### config.mk
export PLATFORM = asap7
export DESIGN_NAME = sdram_line_xfer
export DESIGN_NICKNAME = d
export VERILOG_FILES = /design/src/rtl/sdram_line_xfer.sv
export SDC_FILE = /design/constraint.sdc
export NUM_CORES = 1
export LEC_CHECK = 0
export ABC_CLOCK_PERIOD_IN_PS = 340
export BUFFER_PORTS_ARGS = -buffer_cell BUFx2_ASAP7_75t_R
export CORE_UTILIZATION = 34
export CORNER = BC
export DETAILED_ROUTE_END_ITERATION = 7
export PLACE_DENSITY = 0.58
export SLEW_MARGIN = 10
export SYNTH_ARGS = -nofsm -noshare
export SYNTH_HDL_FRONTEND = slang
export SYNTH_SLANG_ARGS = --single-unit
### constraint.sdc
# times in ps, capacitances in fF
create_clock -name clock -period 340 [get_ports clock]
set_input_delay 34 -clock clock [delete_from_list [all_inputs] [get_ports clock]]
set_output_delay 34 -clock clock [all_outputs]
set_load 5 [all_outputs]
### src/rtl/sdram_line_xfer.sv
// Cache-line transfer engine between a cache and a burst SDRAM controller.
// Two line-sized FIFOs decouple the cache from read and write bursts.
module sdram_line_xfer #(
    parameter int unsigned LINEWORDS = 16,
    parameter int unsigned ADDRWIDTH = 19
) (
    input  logic                 clock,
    input  logic                 reset_n,
    input  logic                 readreq,
    input  logic                 writereq,
    input  logic [ADDRWIDTH-1:0] rd_lineaddr,
    input  logic [ADDRWIDTH-1:0] wr_lineaddr,
    input  logic [15:0]          data_to_ram,
    input  logic                 write,
    output logic                 writeready,
    output logic [15:0]          data_from_ram,
    input  logic                 read,
    output logic                 readready,
    output logic                 busy,
    output logic                 cmd_valid,
    output logic                 cmd_write,
    output logic [ADDRWIDTH-1:0] cmd_addr,
    input  logic                 cmd_ack,
    input  logic [15:0]          sd_rdata,
    input  logic                 sd_rvalid,
    output logic [15:0]          sd_wdata,
    input  logic                 sd_wstrobe
);
    localparam int unsigned CW = $clog2(LINEWORDS) + 1;
    localparam int unsigned PW = (LINEWORDS > 1) ? $clog2(LINEWORDS) : 1;
    localparam logic [CW-1:0] FULL  = CW'(LINEWORDS);
    localparam logic [CW-1:0] LASTW = CW'(LINEWORDS - 1);
    localparam logic [PW-1:0] LASTP = PW'(LINEWORDS - 1);

    typedef enum logic [2:0] {
        StIdle, StRdCmd, StRdData, StWrFill, StWrCmd, StWrData
    } state_t;

    state_t               state_q, state_d;
    logic [CW-1:0]        word_q, word_d;
    logic                 pend_q, pend_d;
    logic [ADDRWIDTH-1:0] rd_addr_q, rd_addr_d;
    logic [ADDRWIDTH-1:0] wr_addr_q, wr_addr_d;

    logic [15:0]   rf_mem [LINEWORDS];
    logic [PW-1:0] rf_wp_q, rf_rp_q;
    logic [CW-1:0] rf_cnt_q;
    logic          rf_push, rf_pop;

    logic [15:0]   wf_mem [LINEWORDS];
    logic [PW-1:0] wf_wp_q, wf_rp_q;
    logic [CW-1:0] wf_cnt_q;
    logic          wf_push, wf_pop;

    function automatic logic [PW-1:0] inc_ptr(input logic [PW-1:0] p);
        return (p == LASTP) ? '0 : p + 1'b1;
    endfunction

    assign rf_push = (state_q == StRdData) && sd_rvalid && (rf_cnt_q != FULL);
    assign rf_pop  = read && (rf_cnt_q != '0);
    assign wf_push = write && (wf_cnt_q != FULL);
    assign wf_pop  = (state_q == StWrData) && sd_wstrobe && (wf_cnt_q != '0);

    always_ff @(posedge clock or negedge reset_n) begin
        if (!reset_n) begin
            rf_wp_q  <= '0;
            rf_rp_q  <= '0;
            rf_cnt_q <= '0;
            wf_wp_q  <= '0;
            wf_rp_q  <= '0;
            wf_cnt_q <= '0;
        end else begin
            if (rf_push) rf_wp_q <= inc_ptr(rf_wp_q);
            if (rf_pop)  rf_rp_q <= inc_ptr(rf_rp_q);
            if (rf_push && !rf_pop) rf_cnt_q <= rf_cnt_q + 1'b1;
            else if (rf_pop && !rf_push) rf_cnt_q <= rf_cnt_q - 1'b1;
            if (wf_push) wf_wp_q <= inc_ptr(wf_wp_q);
            if (wf_pop)  wf_rp_q <= inc_ptr(wf_rp_q);
            if (wf_push && !wf_pop) wf_cnt_q <= wf_cnt_q + 1'b1;
            else if (wf_pop && !wf_push) wf_cnt_q <= wf_cnt_q - 1'b1;
        end
    end

    // Storage needs no reset: every read port is gated by its occupancy count.
    always_ff @(posedge clock) begin
        if (rf_push) rf_mem[rf_wp_q] <= sd_rdata;
        if (wf_push) wf_mem[wf_wp_q] <= data_to_ram;
    end

    always_ff @(posedge clock or negedge reset_n) begin
        if (!reset_n) begin
            state_q   <= StIdle;
            word_q    <= '0;
            pend_q    <= 1'b0;
            rd_addr_q <= '0;
            wr_addr_q <= '0;
        end else begin
            state_q   <= state_d;
            word_q    <= word_d;
            pend_q    <= pend_d;
            rd_addr_q <= rd_addr_d;
            wr_addr_q <= wr_addr_d;
        end
    end

    always_comb begin
        state_d   = state_q;
        word_d    = word_q;
        pend_d    = pend_q;
        rd_addr_d = rd_addr_q;
        wr_addr_d = wr_addr_q;
        cmd_valid = 1'b0;
        cmd_write = 1'b0;
        cmd_addr  = '0;
        unique case (state_q)
            StIdle: begin
                if (readreq) begin
                    rd_addr_d = rd_lineaddr;
                    state_d   = StRdCmd;
                    if (writereq) begin
                        wr_addr_d = wr_lineaddr;
                        pend_d    = 1'b1;
                    end
                end else if (writereq) begin
                    wr_addr_d = wr_lineaddr;
                    state_d   = StWrFill;
                end
            end
            StRdCmd: begin
                // Hold off the read burst until the cache has drained the previous line.
                if (rf_cnt_q == '0) begin
                    cmd_valid = 1'b1;
                    cmd_addr  = rd_addr_q;
                    if (cmd_ack) begin
                        state_d = StRdData;
                        word_d  = '0;
                    end
                end
            end
            StRdData: begin
                if (sd_rvalid) begin
                    word_d = word_q + 1'b1;
                    if (word_q == LASTW) begin
                        if (pend_q) begin
                            pend_d  = 1'b0;
                            state_d = StWrFill;
                        end else begin
                            state_d = StIdle;
                        end
                    end
                end
            end
            StWrFill: begin
                if (wf_cnt_q == FULL) state_d = StWrCmd;
            end
            StWrCmd: begin
                cmd_valid = 1'b1;
                cmd_write = 1'b1;
                cmd_addr  = wr_addr_q;
                if (cmd_ack) begin
                    state_d = StWrData;
                    word_d  = '0;
                end
            end
            StWrData: begin
                if (sd_wstrobe) begin
                    word_d = word_q + 1'b1;
                    if (word_q == LASTW) state_d = StIdle;
                end
            end
            default: state_d = StIdle;
        endcase
    end

    assign busy          = (state_q != StIdle) || pend_q;
    assign writeready    = (wf_cnt_q != FULL);
    assign readready     = (rf_cnt_q != '0);
    assign data_from_ram = readready ? rf_mem[rf_rp_q] : '0;
    assign sd_wdata      = (wf_cnt_q != '0) ? wf_mem[wf_rp_q] : '0;

endmodule

======== Yosys cells after proc, flatten, opt, wreduce, memory -nomap -nowiden ========
Memories as Yosys holds them, arrays and structs flattened.
Cells that the tools add are included.
word-level totals
  bits in registers ....................... 73
  RAM bits ................................ 512
  bits of input ports ..................... 79
  output and inout bits ................... 56
  logic and storage cells ................. 116
  memories ................................ 2
cells by class
  $add $sub $neg .......................... 9
  equal/unequal tests ..................... 24
  multiplexer cells ....................... 41
  reduce and logical (&&, ||, !) cells .... 29
memories
  memory  depth  width  read ports  clocked after memory_dff  wr ports  RTL line  source
  rf_mem  16     16     1           0                         1         45        logic [15:0] rf_mem [LINEWORDS];
  wf_mem  16     16     1           0                         1         50        logic [15:0] wf_mem [LINEWORDS];
operators by type and width
  operator             number
  $mux 5               8
  $pmux 19 s2          1
  $mux 16              2
  $mux 3               10
  $pmux 5 s4           1
  $mux 19              1
  $pmux 3 s6           1
  $add 4x1->4 const B  4
  $eq 4x4->1 const B   4
  $mux 4               4
  $ne 2x2->1 const B   8
  $add 5x1->5 const B  3
  $logic_and 1x1->1    10
  $mux 1               10
  $ne 5x5->1 const B   2
  $reduce_bool 5->1    2
  $sub 5x1->5 const B  2
  $reduce_and 9->1     1
  $eq 3x2->1 const B   2
  $eq 3x3->1 const B   2
  $reduce_bool 2->1    3
  $eq 5x4->1 const B   1
  $eq 5x5->1 const B   1
  $logic_not 5->1      1
  13 further kinds     19

======== Logic depth before layout (Yosys ltp) ========
Gate-level depths: netlist of run 1.
  word-level depth ........................ 7
  depth in mapped cells ................... 12
  mapped depth without buffers ............ 10

======== Worst setup path before layout of run 1 ========
No wires, ideal clock.
  kind .................................... register to register
  from .................................... reg wf_cnt_q[0]
  to ...................................... reg wf_cnt_q[3]
  setup time .............................. 14.7 ps
  arrival time ............................ 271.1 ps
  data required time ...................... 325.3 ps
  setup slack ............................. 54.2 ps
  cell stages (with the launch flop) ...... 11
  buffers on the path ..................... 1
  clock period less this slack ............ 285.8 ps
  cell sequence ........................... DFFASRHQNx1 > AND4x2 > AOI21x1 > BUFx3 > NAND2x1 > INVx1 > MAJx2 > FAx1 > OR3x1 > OA21x2 > XOR2x2
between the ends
  longest elaborated chain between the ends .. 5
  elaborated cells between the ends (all ways) .. 13
  those cells by class .................... add/sub (2); eq/ne (1); mux (2); reduce/logical (8)
RTL lines
  item                                                                 RTL line  source
  start, declared                                                      52        logic [CW-1:0] wf_cnt_q;
  start signal, assigned                                               79        if (wf_push && !wf_pop) wf_cnt_q <= wf_cnt_q + 1'b1;
  start signal, assigned                                               80        else if (wf_pop && !wf_push) wf_cnt_q <= wf_cnt_q - 1'b1;
  parallel branches: the longest is 5 deep, another holds $sub 5x1->5  n/a
Parallel ways; which one is timed is not known. The select of a mux whose other input is x is not followed.
A chain may end at the register's enable or synchronous reset.

======== Final worst setup path of run 1 ========
  from .................................... reg rf_rp_q[0]
  to ...................................... out data_from_ram[13]
between the ends
  longest elaborated chain between the ends .. 2
RTL lines
  item                    RTL line  source
  start, declared         46        logic [PW-1:0] rf_wp_q, rf_rp_q;
  start signal, assigned  74        if (rf_pop) rf_rp_q <= inc_ptr(rf_rp_q);
  $mem_v2 16x16           n/a
  $mux 16                 178       assign data_from_ram = readready ? rf_mem[rf_rp_q] : '0;
  end, declared           16        output logic [15:0] data_from_ram,
Every way passes these cells.

==> results of run 1 <==
## cell families after synthesis
kind of cell | Yosys count
AO/OA/AOI/OAI | 901
XOR/XNOR | 19
adder cells (fa/ha/maj) | 4
buffers and inverters | 573
flip-flops | 585
other | 1
AND/OR/NAND/NOR | 1110
## worst reg2reg max path, stage by stage (launching register included)
cell	delay [ps]
DFFASRHQNx1	58
AND5x1	26
OR5x1	51
NAND2x1	30
INVx1	19
MAJx2	26
FAx1	21
OR3x1	15
OA21x2	16
XOR2x2	24
## synth_stat cells, drive strengths merged (2+ instances only)
master     number  share of area
NAND2         561           0.12
DFFHQN        512           0.37
OA21          343          0.086
INV           295          0.032
BUF           278          0.054
OA211         265          0.076
NOR2          258          0.055
AO21          255          0.055
OR3           157          0.034
DFFASRHQN      73          0.068
AND3           70          0.015
OAI22          23         0.0082
OR4            15         0.0038
XNOR2          15         0.0059
AND4           12         0.0032
OR5            11         0.0031
AND5            9         0.0026
OR2             9         0.0019
OAI21           8         0.0023
AND2            5         0.0011
XOR2            4         0.0016
AOI21           3        0.00086
AO32            2        0.00057
FA              2         0.0010
MAJ             2        0.00064
NOR3            2        0.00079
## registers in the layout, summed over array words and instances (netlist names)
signal,count
state_q,3
wf_wp_q,4
pend_q,1
rf_mem,256
rf_wp_q,4
wf_cnt_q,5
word_q,5
rd_addr_q,19
wr_addr_q,19
rf_cnt_q,5
rf_rp_q,4
wf_rp_q,4
wf_mem,256
## worst max path at each step
stage                            start                      end  slack [ps]  depth (start not counted)
2_1_floorplan  wf_cnt_q[0]$_DFFE_PN0P_  wf_cnt_q[3]$_DFFE_PN0P_          54                         10
3_3_place_gp   wf_cnt_q[0]$_DFFE_PN0P_  wf_cnt_q[3]$_DFFE_PN0P_          47                          9
3_5_place_dp   wf_cnt_q[0]$_DFFE_PN0P_  wf_cnt_q[3]$_DFFE_PN0P_          45                          9
4_1_cts         rf_rp_q[0]$_DFFE_PN0P_         data_from_ram[7]         0.1                          8
5_1_grt         wf_rp_q[0]$_DFFE_PN0P_              sd_wdata[5]          -5                          8
6_report        rf_rp_q[0]$_DFFE_PN0P_        data_from_ram[13]           7                          8
## through the flow
| stage | instance area [µm²] | instances | hold slack, ps | setup WS, ps |
|---|---|---|---|---|
| floorplan | 411 | 3265 | 17.1 | 54.2 |
| global placement | 416 | 3514 | 38.9 | 46.9 |
| detailed placement | 416 | 3514 | 40.7 | 44.5 |
| CTS | 448 | 3813 | 0.233 | 0.132 |
| global route | 453 | 3833 | 0.874 | -4.65 |
| finish | 453 | 3833 | 5.23 | 6.98 |
## what timing repair did
action                                 in CTS  in global routing
gates resized for setup                    13                 51
hold buffers                              237                  0
pin swaps                                   0                 25
setup endpoints to repair                  44                 48
setup buffers                               5                 11
endpoints found under the hold margin     569                  0
gates cloned                                1                  9
## power by group through the flow
stage	clock, mW	sequential, mW	combinational [mW]
detailed placement	0	6.03	7.01
global route	2.06	6.03	7.80
finish	1.96	5.96	7.46
global placement	0	6.04	7.00
CTS	1.99	5.95	7.24
floorplan	0	5.92	6.29
## per-layer routing
layer,share of wire,global-route usage
M2,0.42,0.189
M3,0.49,0.164
M4,0.061,0.0132
M5,0.024,0.0154
M6,0,0
M7,0,0
## cell usage in the layout, fill, tap and decap left out, types with 23 or more instances in the layout
cell,synthesis,final
AND3x1,70,70
OAI22x1,23,23
TIEHIx1,1,73
DFFASRHQNx1,73,73
DFFHQNx1,512,512
INVx1,294,294
NOR2x1,258,258
OR3x1,157,157
BUFx2,227,372
NAND2x1,560,542
BUFx16f,0,33
AO21x1,255,255
BUFx3,32,68
OA211x2,265,265
OA21x2,343,343
## area by class of cell
class | count | area (µm²) | share of cell area
clock buffers | 46 | 11.9 | 0.0263
clock inverters | 10 | 1.66 | 0.00367
inverters | 295 | 12.9 | 0.0286
well taps | 318 | 9.27 | 0.0205
repair buffers | 472 | 39.8 | 0.0880
multi-input cells | 2034 | 197 | 0.435
flip-flops and latches | 585 | 177 | 0.391
tie cells | 73 | 3.19 | 0.00705
==> reports/results.ini, run 1 <==
[outcome]
status = completed

[grt]
grt_max_degree = 120
grt_pass1_wl_um = 13600
grt_pass1_vias = 24700
grt_usage = 0.0789
overflow = 0

[timing]
fin_setup_tns_ps = 0
period_minus_slack_ps = 333
clock_skew_ps = 7.86
finalHoldViolations = 0
drv_slew = 0
worst_slew_pin_slew_ps = 137
slew_headroom = 0.573
setup_viol = 0
rsz0062_at_grt = true
finalCritPeriodShare = 0.979
max_freq_ghz = 3.00

[min_path]
hold_path_startpoint = data_to_ram[12]
hold_depth = 3
min_to = wf_mem[15][12]$_DFFE_PP_
hold_path_class = input pin to register

[drt]
drtIter0Drc = 571
m2_length_um = 3880
m4_length_um = 562
drc = 0
dr_wl_m3_um = 4510
dr.pass1.iters = 4
avgRoutedWirePerCell_um = 2.39
routed_via_density = 7.37
ant_nets = 0
vias = 28200
drt_wl_total_um = 9170

[yosys]
yosys.area_share.adder = 0.00165
synthXorXnorAreaFrac = 0.00748
ys.flop_type = DFFHQNx1
synth_simple_gate_area_frac = 0.242
ys_warn_count = 1
synth-compound-area-share = 0.229
syn_area_per_cell_um2 = 0.128
synthCells = 3193
synth_cell_types = 36
ys_seq_area_frac = 0.434
synthesis.area_um2 = 407
synth_comb_area_leader = simple AND/OR/NAND/NOR gates
async_flop_share = 0.125
ys_seq_elements = 585

[power_and_ir_drop]
switching_share = 0.349
power.share.clock = 0.128
ir_drop_v = 0.00957
leakage_nw = 272
seq_power_share = 0.387
internal-power_mw = 10.0
power_mw = 15.4
p_per_area_mw_per_mm2 = 34000
p_sw_mw = 5.37
comb_power_share = 0.485

[floorplanning]
dieWidth_um = 36.6
fp.dieArea_mm2 = 0.00134
fp.dieH_um = 36.6
row_count = 127
initial_core_util = 0.344
ios = 135
core_mm2 = 0.00119

[placed_design]
place_hpwl_um = 5190
numPortBuffers = 134
place.gp.congestion = 0.550

[clock_network]
clockBufferDepth = 3
cts_inserted_buffers = 34
clock_latency_ps = 74
path_clk_slew_ps = 20
cts-root-buf = BUFx8
tritoncts = done
htreeDepth = 2
cts_sinks = 585

[worst_setup_path]
timing.rr.end = wf_cnt_q[3]$_DFFE_PN0P_
cp_cell_sequence = BUFx3 -> BUFx24 -> NAND2x1 -> OA211x2 -> OR3x1 -> AND3x1 -> OA21x2 -> BUFx2
r2r-start = wf_cnt_q[0]$_DFFE_PN0P_
crit_required_ps = 306
timing.reg2reg.setup_slack_ps = 40
setup.worst_path.start_class = register
crit_fanout = 60
worst_path_largest_cell_delay_ps = 49
cp_top_family = buffers and inverters
crit_arrival_ps = 299
worstRegToRegCells = 9
crit_buf_inv = 3
cpMaxStageDelayCell = DFFASRHQNx1
endpoint_kind = primary output
crit_type = register to primary output

[layout]
n_fill_cell = 5688
area_growth_pct = 11.1
final_util = 0.382
layout-drive-gt1-share = 0.341
fin_nets = 3576
num_antenna_cells = 0

[run]
drv_cap = 0

(Power assumes the default switching activity.)
==> inputs of run 2 (changes only) <==
--- a/config.mk
+++ b/config.mk
@@ -5,12 +5,13 @@
 export SDC_FILE = /design/constraint.sdc
 export NUM_CORES = 1
 export LEC_CHECK = 0
+export ABC_AREA = 1
 export ABC_CLOCK_PERIOD_IN_PS = 340
 export BUFFER_PORTS_ARGS = -buffer_cell BUFx2_ASAP7_75t_R
 export CORE_UTILIZATION = 34
 export CORNER = BC
 export DETAILED_ROUTE_END_ITERATION = 7
-export PLACE_DENSITY = 0.58
+export PLACE_DENSITY_LB_ADDON = 0.12
 export SLEW_MARGIN = 10
 export SYNTH_ARGS = -nofsm -noshare
 export SYNTH_HDL_FRONTEND = slang
==> run 2 against run 1 <==
  * The flow now finishes with violations (negative setup slack)
  * Total power decreased by 11%
  * Non-clock buffer count down 23
  * Critical path depth is the same
==> reports/results.ini, run 2 <==
[worst_setup_path]
crit_buf_inv = 4
crit_fanout = 39
crit_required_ps = 306
cp_top_family = compound AO/OA/AOI/OAI gates
cp_cell_sequence = BUFx3 -> INVx2 -> BUFx10 -> AO21x1 -> OA211x2 -> AO21x1 -> AOI21x1 -> BUFx3
worst-path-stages = 8
worstRegToRegCells = 8
setup.worst_path.start_class = register
crit_type = register to primary output
crit_arrival_ps = 323
cpMaxStageDelayCell = DFFASRHQNx1
endpoint_kind = primary output
worst_path_largest_cell_delay_ps = 50

[floorplanning]
core_mm2 = 0.00118
ios = 135
dieWidth_um = 36.4
initial_core_util = 0.342
row_count = 127
fp.dieArea_mm2 = 0.00133
fp.dieH_um = 36.4

[clock_network]
tritoncts = done
path_clk_slew_ps = 14
htreeDepth = 2
clockBufferDepth = 3
cts_sinks = 585
cts-root-buf = BUFx8
cts_inserted_buffers = 35
clock_latency_ps = 76

[power_and_ir_drop]
ir_drop_v = 0.00648
internal-power_mw = 8.71
seq_power_share = 0.373
p_sw_mw = 4.93
power.share.clock = 0.152
p_per_area_mw_per_mm2 = 30300
switching_share = 0.361
leakage_nw = 273
comb_power_share = 0.475

[outcome]
failed_checks = negative setup slack
status = finished with violations

[timing]
setup_viol = 6
clock_skew_ps = 8.01
max_freq_ghz = 2.80
period_minus_slack_ps = 357
fin_setup_tns_ps = -63.7
slew_headroom = 0.489
setup_ws_ps = -16.9
worst_slew_pin_slew_ps = 163
finalHoldViolations = 0
rsz0062_at_grt = true
finalCritPeriodShare = 1.05
drv_slew = 0

[layout]
layout_common_cells = AO21x1 (516), DFFHQNx1 (512), NAND2x1 (439)
area_growth_pct = 11.7
fin_nets = 3500
multiInputGateArea_um2 = 193
top_regs = rf_mem: 256 flops, wf_mem: 256 flops
mostFrequentLayoutCell = AO21x1
num_antenna_cells = 0
seq_area_um2 = 177
fin_cells = 3763
layout-drive-gt1-share = 0.291
n_fill_cell = 5582

[yosys]
synth_area_leaders = DFFHQNx1 (37%), AO21x1 (11%), NAND2x1 (9.5%), OA21x2 (9.3%), DFFASRHQNx1 (6.9%)
ys_warn_count = 1
async_flop_share = 0.125
yosysTopAreaCell = DFFHQNx1
ys.flop_type = DFFHQNx1
synthCells = 3103
synth_cell_types = 40
yosysTopAreaCellShare = 0.371
syn_area_per_cell_um2 = 0.130
yosys.cell_count.top_type = AO21x1
synth_commonest_cells = AO21x1 (518), DFFHQNx1 (512), NAND2x1 (439)
synthesis.area_um2 = 403
ys_seq_area_frac = 0.439
ys_seq_elements = 585

[drt]
drt_wl_total_um = 10600
avgRoutedWirePerCell_um = 2.81
dr.pass1.iters = 4
drtIter0Drc = 558
ant_nets = 0
drc = 0
routed_via_density = 7.66
vias = 28800

[grt]
grt_usage = 0.0926
overflow = 0
grt_pass1_wl_um = 15300
grt_pass1_vias = 25700
grt_max_degree = 66

[placed_design]
place_inst = 3475
place.gp.congestion = 0.553
numPortBuffers = 134
place_hpwl_um = 6270

[min_path]
hold_depth = 3
hold_path_class = input pin to register

[run]
drv_cap = 0

[run 2: cell types whose count changed in the layout (fill, tap and decap cells not counted), moves of 50 or more]
| cell | change |
|---|---|
| BUFx2 | -67 |
| OA211x2 | -224 |
| AO21x1 | +261 |
| AOI21x1 | +91 |
| OR3x1 | -156 |
| AND3x1 | +50 |
| NOR2x1 | -93 |
| NAND2x1 | -103 |
[run 2: final timing paths]
kind / startpoint / to / slack (ps)
max: wf_rp_q[0]$_DFFE_PN0P_ / sd_wdata[12] / -17
min: data_to_ram[10] / wf_mem[6][10]$_DFFE_PP_ / 7
max reg2reg: wf_cnt_q[2]$_DFFE_PN0P_ / wf_mem[1][12]$_DFFE_PP_ / 55
min reg2reg: word_q[1]$_DFFE_PN0P_ / word_q[1]$_DFFE_PN0P_ / 43
max in group asynchronous: reset_n / rd_addr_q[5]$_DFFE_PN0P_ / 264
min in group asynchronous: reset_n / wf_cnt_q[4]$_DFFE_PN0P_ / 14
[run 2: layout make-up]
cell class,instances,area share
multi-input combinational,1968,0.429
sequential,585,0.393
timing repair buffer,449,0.0879
inverter,306,0.0302
clock buffer,53,0.0291
tap,318,0.0206
tie,73,0.00710
clock inverter,10,0.00301
timing repair inverter,1,0.000130
[run 2: kinds of logic after synthesis]
group,count (synthesis),synth area share
buffers and inverters,550,0.0828
AO/OA/AOI/OAI,1149,0.290
XOR/XNOR,16,0.00637
other,1,0.000109
adder cells (fa/ha/maj),3,0.00134
AND/OR/NAND/NOR,799,0.180
flip-flops,585,0.439
[run 2: stage by stage]
stage / hold slack, ps / setup slack, ps / util / total power, mW / instance area [µm²]
4_1_cts: 0.114 / 0.283 / 0.379 / 13.5 / 446
3_5_place_dp: 39.2 / 52.7 / 0.353 / 11.3 / 415
5_1_grt: 1.19 / -20.8 / 0.382 / 14.1 / 450
2_1_floorplan: 17.1 / 76.6 / - / 10.3 / 406
3_3_place_gp: 38.9 / 55.1 / 0.353 / 11.2 / 415
6_report: 7.28 / -16.9 / 0.382 / 13.6 / 450
[run 2: power by group through the flow]
stage / registers (mW) / clock network, mW / logic [mW]
6_report: 5.09 / 2.07 / 6.48
5_1_grt: 5.14 / 2.17 / 6.76
4_1_cts: 5.10 / 2.10 / 6.31
3_5_place_dp: 5.19 / 0 / 6.06
3_3_place_gp: 5.19 / 0 / 6.04
2_1_floorplan: 5.11 / 0 / 5.24
[run 2: layer usage]
layer  up-vias  wire [µm]  part of all wire  GRT usage
M7           -          0                 0          0
M6           0          0                 0          0
M5           0        163             0.015     0.0113
M4         124        686             0.065     0.0146
M3        1319       5120              0.48      0.191
M2       16500       4600              0.43      0.232
M1       10900          -                 -          -
[run 2: timing repair]
| action | in CTS | in global routing |
|---|---|---|
| hold endpoints to repair | 442 | 0 |
| endpoints found under the setup margin | 32 | 31 |
| pin swaps | 2 | 15 |
| hold buffers | 184 | 0 |
| gates cloned | 5 | 6 |
| setup buffers | 17 | 14 |
| gates resized for setup | 32 | 52 |
[run 2: worst min-delay path, delay by kind of cell]
kind	cells	cell delay [ps]
buffers and inverters	2	36
AO/OA/AOI/OAI	1	22
==> inputs of run 3 (changes only) <==
--- a/config.mk
+++ b/config.mk
@@ -8,6 +8,8 @@
 export ABC_AREA = 1
 export ABC_CLOCK_PERIOD_IN_PS = 340
 export BUFFER_PORTS_ARGS = -buffer_cell BUFx2_ASAP7_75t_R
+export CELL_PAD_IN_SITES_DETAIL_PLACEMENT = 0
+export CELL_PAD_IN_SITES_GLOBAL_PLACEMENT = 1
 export CORE_UTILIZATION = 34
 export CORNER = BC
 export DETAILED_ROUTE_END_ITERATION = 7
==> run 3 against run 2 <==
  * Sequential share of layout area increased by 0.30 points
  * Clock power about the same
  * Utilization decreased by 0.28 points
  * Worst hold slack worse by 0.90 ps
  * Final cell count decreased by 0.77%
  * Global-route usage decreased by 0.17 points
  * Largest cell class unchanged
  * Register-to-register slack got worse by 7 ps
  * Clock skew shrank 0.32 ps
  * Die area unchanged
  * Combinational power shrank 2%
  * Cell area down 0.75%
  * Sequential power hardly changed
  * The run now ends clean
==> reports/results.ini, run 3 (synthesis results as in run 2) <==
[layout]
layout_common_cells = AO21x1 (515), DFFHQNx1 (512), NAND2x1 (438)
n_fill_cell = 5555
stdcell_area_um2 = 446
mostFrequentLayoutCell = AO21x1
fin_cells = 3734
fin_nets = 3475
area_growth_pct = 10.9
num_antenna_cells = 0
layout-drive-gt1-share = 0.284
top_regs = rf_mem: 256 flops, wf_mem: 256 flops

[drt]
dr.pass1.iters = 4
routed_via_density = 7.59
ant_nets = 0
drc = 0
vias = 28300
drt_wl_total_um = 10300
drtIter0Drc = 432
avgRoutedWirePerCell_um = 2.77

[clock_network]
clock_latency_ps = 74
cts-root-buf = BUFx8
tritoncts = done
clockBufferDepth = 3
htreeDepth = 2
cts_inserted_buffers = 35
path_clk_slew_ps = 16
cts_sinks = 585

[run]
drv_cap = 0

[timing]
finalHoldViolations = 0
setup_viol = 0
worst_slew_pin_slew_ps = 150
max_freq_ghz = 2.97
fin_setup_tns_ps = 0
finalCritPeriodShare = 0.992
slew_headroom = 0.531
drv_slew = 0
hold_ws_ps = 6.37
clock_skew_ps = 7.69
setup_ws_ps = 2.77
rsz0062_at_grt = true
period_minus_slack_ps = 337

[power_and_ir_drop]
p_sw_mw = 4.87
comb_power_share = 0.471
ir_drop_v = 0.00735
power.share.clock = 0.151
switching_share = 0.361
leakage_nw = 271
p_per_area_mw_per_mm2 = 30200
seq_power_share = 0.377
internal-power_mw = 8.61

[placed_design]
place.gp.congestion = 0.557
place_hpwl_um = 6470
place_ws_ps = 53.9
place_area_um2 = 416
numPortBuffers = 134
place_inst = 3476

[worst_setup_path]
crit_required_ps = 306
cp_top_family = compound AO/OA/AOI/OAI gates
worstRegToRegCells = 9
crit_arrival_ps = 303
path_common_cell = AO21x1
cp-endpoint = sd_wdata[8]
cp_cell_sequence = INVx3 -> BUFx12f -> AO21x1 -> AO21x1 -> OA211x2 -> AO21x2 -> AOI21x1 -> BUFx3
worst-path-stages = 8
r2r-start = state_q[2]$_DFFE_PN0P_
cpMaxStageDelayCell = DFFASRHQNx1
timing.rr.end = rf_mem[14][8]$_DFFE_PP_
crit_type = register to primary output
setup.worst_path.start_class = register
worst_path_largest_cell_delay_ps = 56
crit_start = wf_rp_q[1]$_DFFE_PN0P_
endpoint_kind = primary output
crit_buf_inv = 3
timing.reg2reg.setup_slack_ps = 48
crit_fanout = 25

[floorplanning]
dieWidth_um = 36.4
core_mm2 = 0.00118
fp.dieH_um = 36.4
initial_core_util = 0.342
ios = 135
fp.dieArea_mm2 = 0.00133
row_count = 127

[grt]
overflow = 0
grt_pass1_wl_um = 15000
grt_max_degree = 67
grt_pass1_vias = 25600
grt_usage = 0.0909

[min_path]
hold_path_class = input pin to register

[outcome]
status = completed

-- run 3: cell count changes in the layout (fill, tap and decap cells not counted), moves of 2 or more --
cell | previous run | this run
BUFx6f | 36 | 38
INVx2 | 11 | 6
NOR2x1 | 165 | 168
BUFx4f | 9 | 12
BUFx3 | 95 | 79
BUFx10 | 5 | 1
BUFx12f | 5 | 8
BUFx2 | 305 | 294
BUFx12 | 5 | 3
-- run 3: worst min-delay path by stage --
| stage | slack [ps] | cells past startpoint | from | endpoint |
|---|---|---|---|---|
| global route | 0.3 | 4 | reset_n | word_q[0]$_DFFE_PN0P_ |
| global placement | 41 | 1 | word_q[1]$_DFFE_PN0P_ | word_q[1]$_DFFE_PN0P_ |
| CTS | 0.1 | 5 | wr_lineaddr[1] | wr_addr_q[1]$_DFFE_PN0P_ |
| finish | 6 | 5 | rd_lineaddr[18] | rd_addr_q[18]$_DFFE_PN0P_ |
| floorplan | 17 | 0 | reset_n | pend_q$_DFFE_PN0P_ |
| detailed placement | 41 | 1 | word_q[1]$_DFFE_PN0P_ | word_q[1]$_DFFE_PN0P_ |
-- run 3: metal layers --
layer	track usage	routed length, µm
M7	0	0
M6	0	0
M5	0.0147	215
M4	0.0128	593
M3	0.189	5050
M2	0.224	4470
-- run 3: cell type report --
type                       count  area (µm²)  share of cell area
inverter                     306        13.6              0.0304
sequential                   585         177               0.396
multi-input combinational   1969         193               0.432
clock buffer                  53        13.1              0.0294
clock inverter                 6       0.583             0.00131
tie                           73        3.19             0.00715
timing repair buffer         424        37.0              0.0828
tap                          318        9.27              0.0208
-- run 3: what timing repair did --
item / 4_1_cts / 5_1_grt
setup buffers: 9 / 13
hold buffers: 171 / 0
endpoints found under the setup margin: 26 / 28
gates cloned: 2 / 5
endpoints found under the hold margin: 454 / 0
gates resized for setup: 26 / 36
pin swaps: 5 / 15
-- run 3: per-stage QoR --
| stage | utilization | power [mW] |
|---|---|---|
| 2_1_floorplan | - | 10.3 |
| 3_3_place_gp | 0.353 | 11.3 |
| 3_5_place_dp | 0.353 | 11.3 |
| 4_1_cts | 0.377 | 13.4 |
| 5_1_grt | 0.379 | 13.9 |
| 6_report | 0.379 | 13.5 |
-- run 3: power groups by stage --
stage | sequential [mW] | combinational [mW] | clock (mW)
detailed placement | 5.18 | 6.09 | 0
global placement | 5.18 | 6.08 | 0
floorplan | 5.11 | 5.24 | 0
finish | 5.08 | 6.35 | 2.04
CTS | 5.09 | 6.26 | 2.07
global route | 5.13 | 6.64 | 2.14
-- run 3: tightest hold or removal path, stage by stage --
cell and delay, ps:
BUFx2 10, BUFx2 12, BUFx2 12, AND3x1 11, AO21x1 12
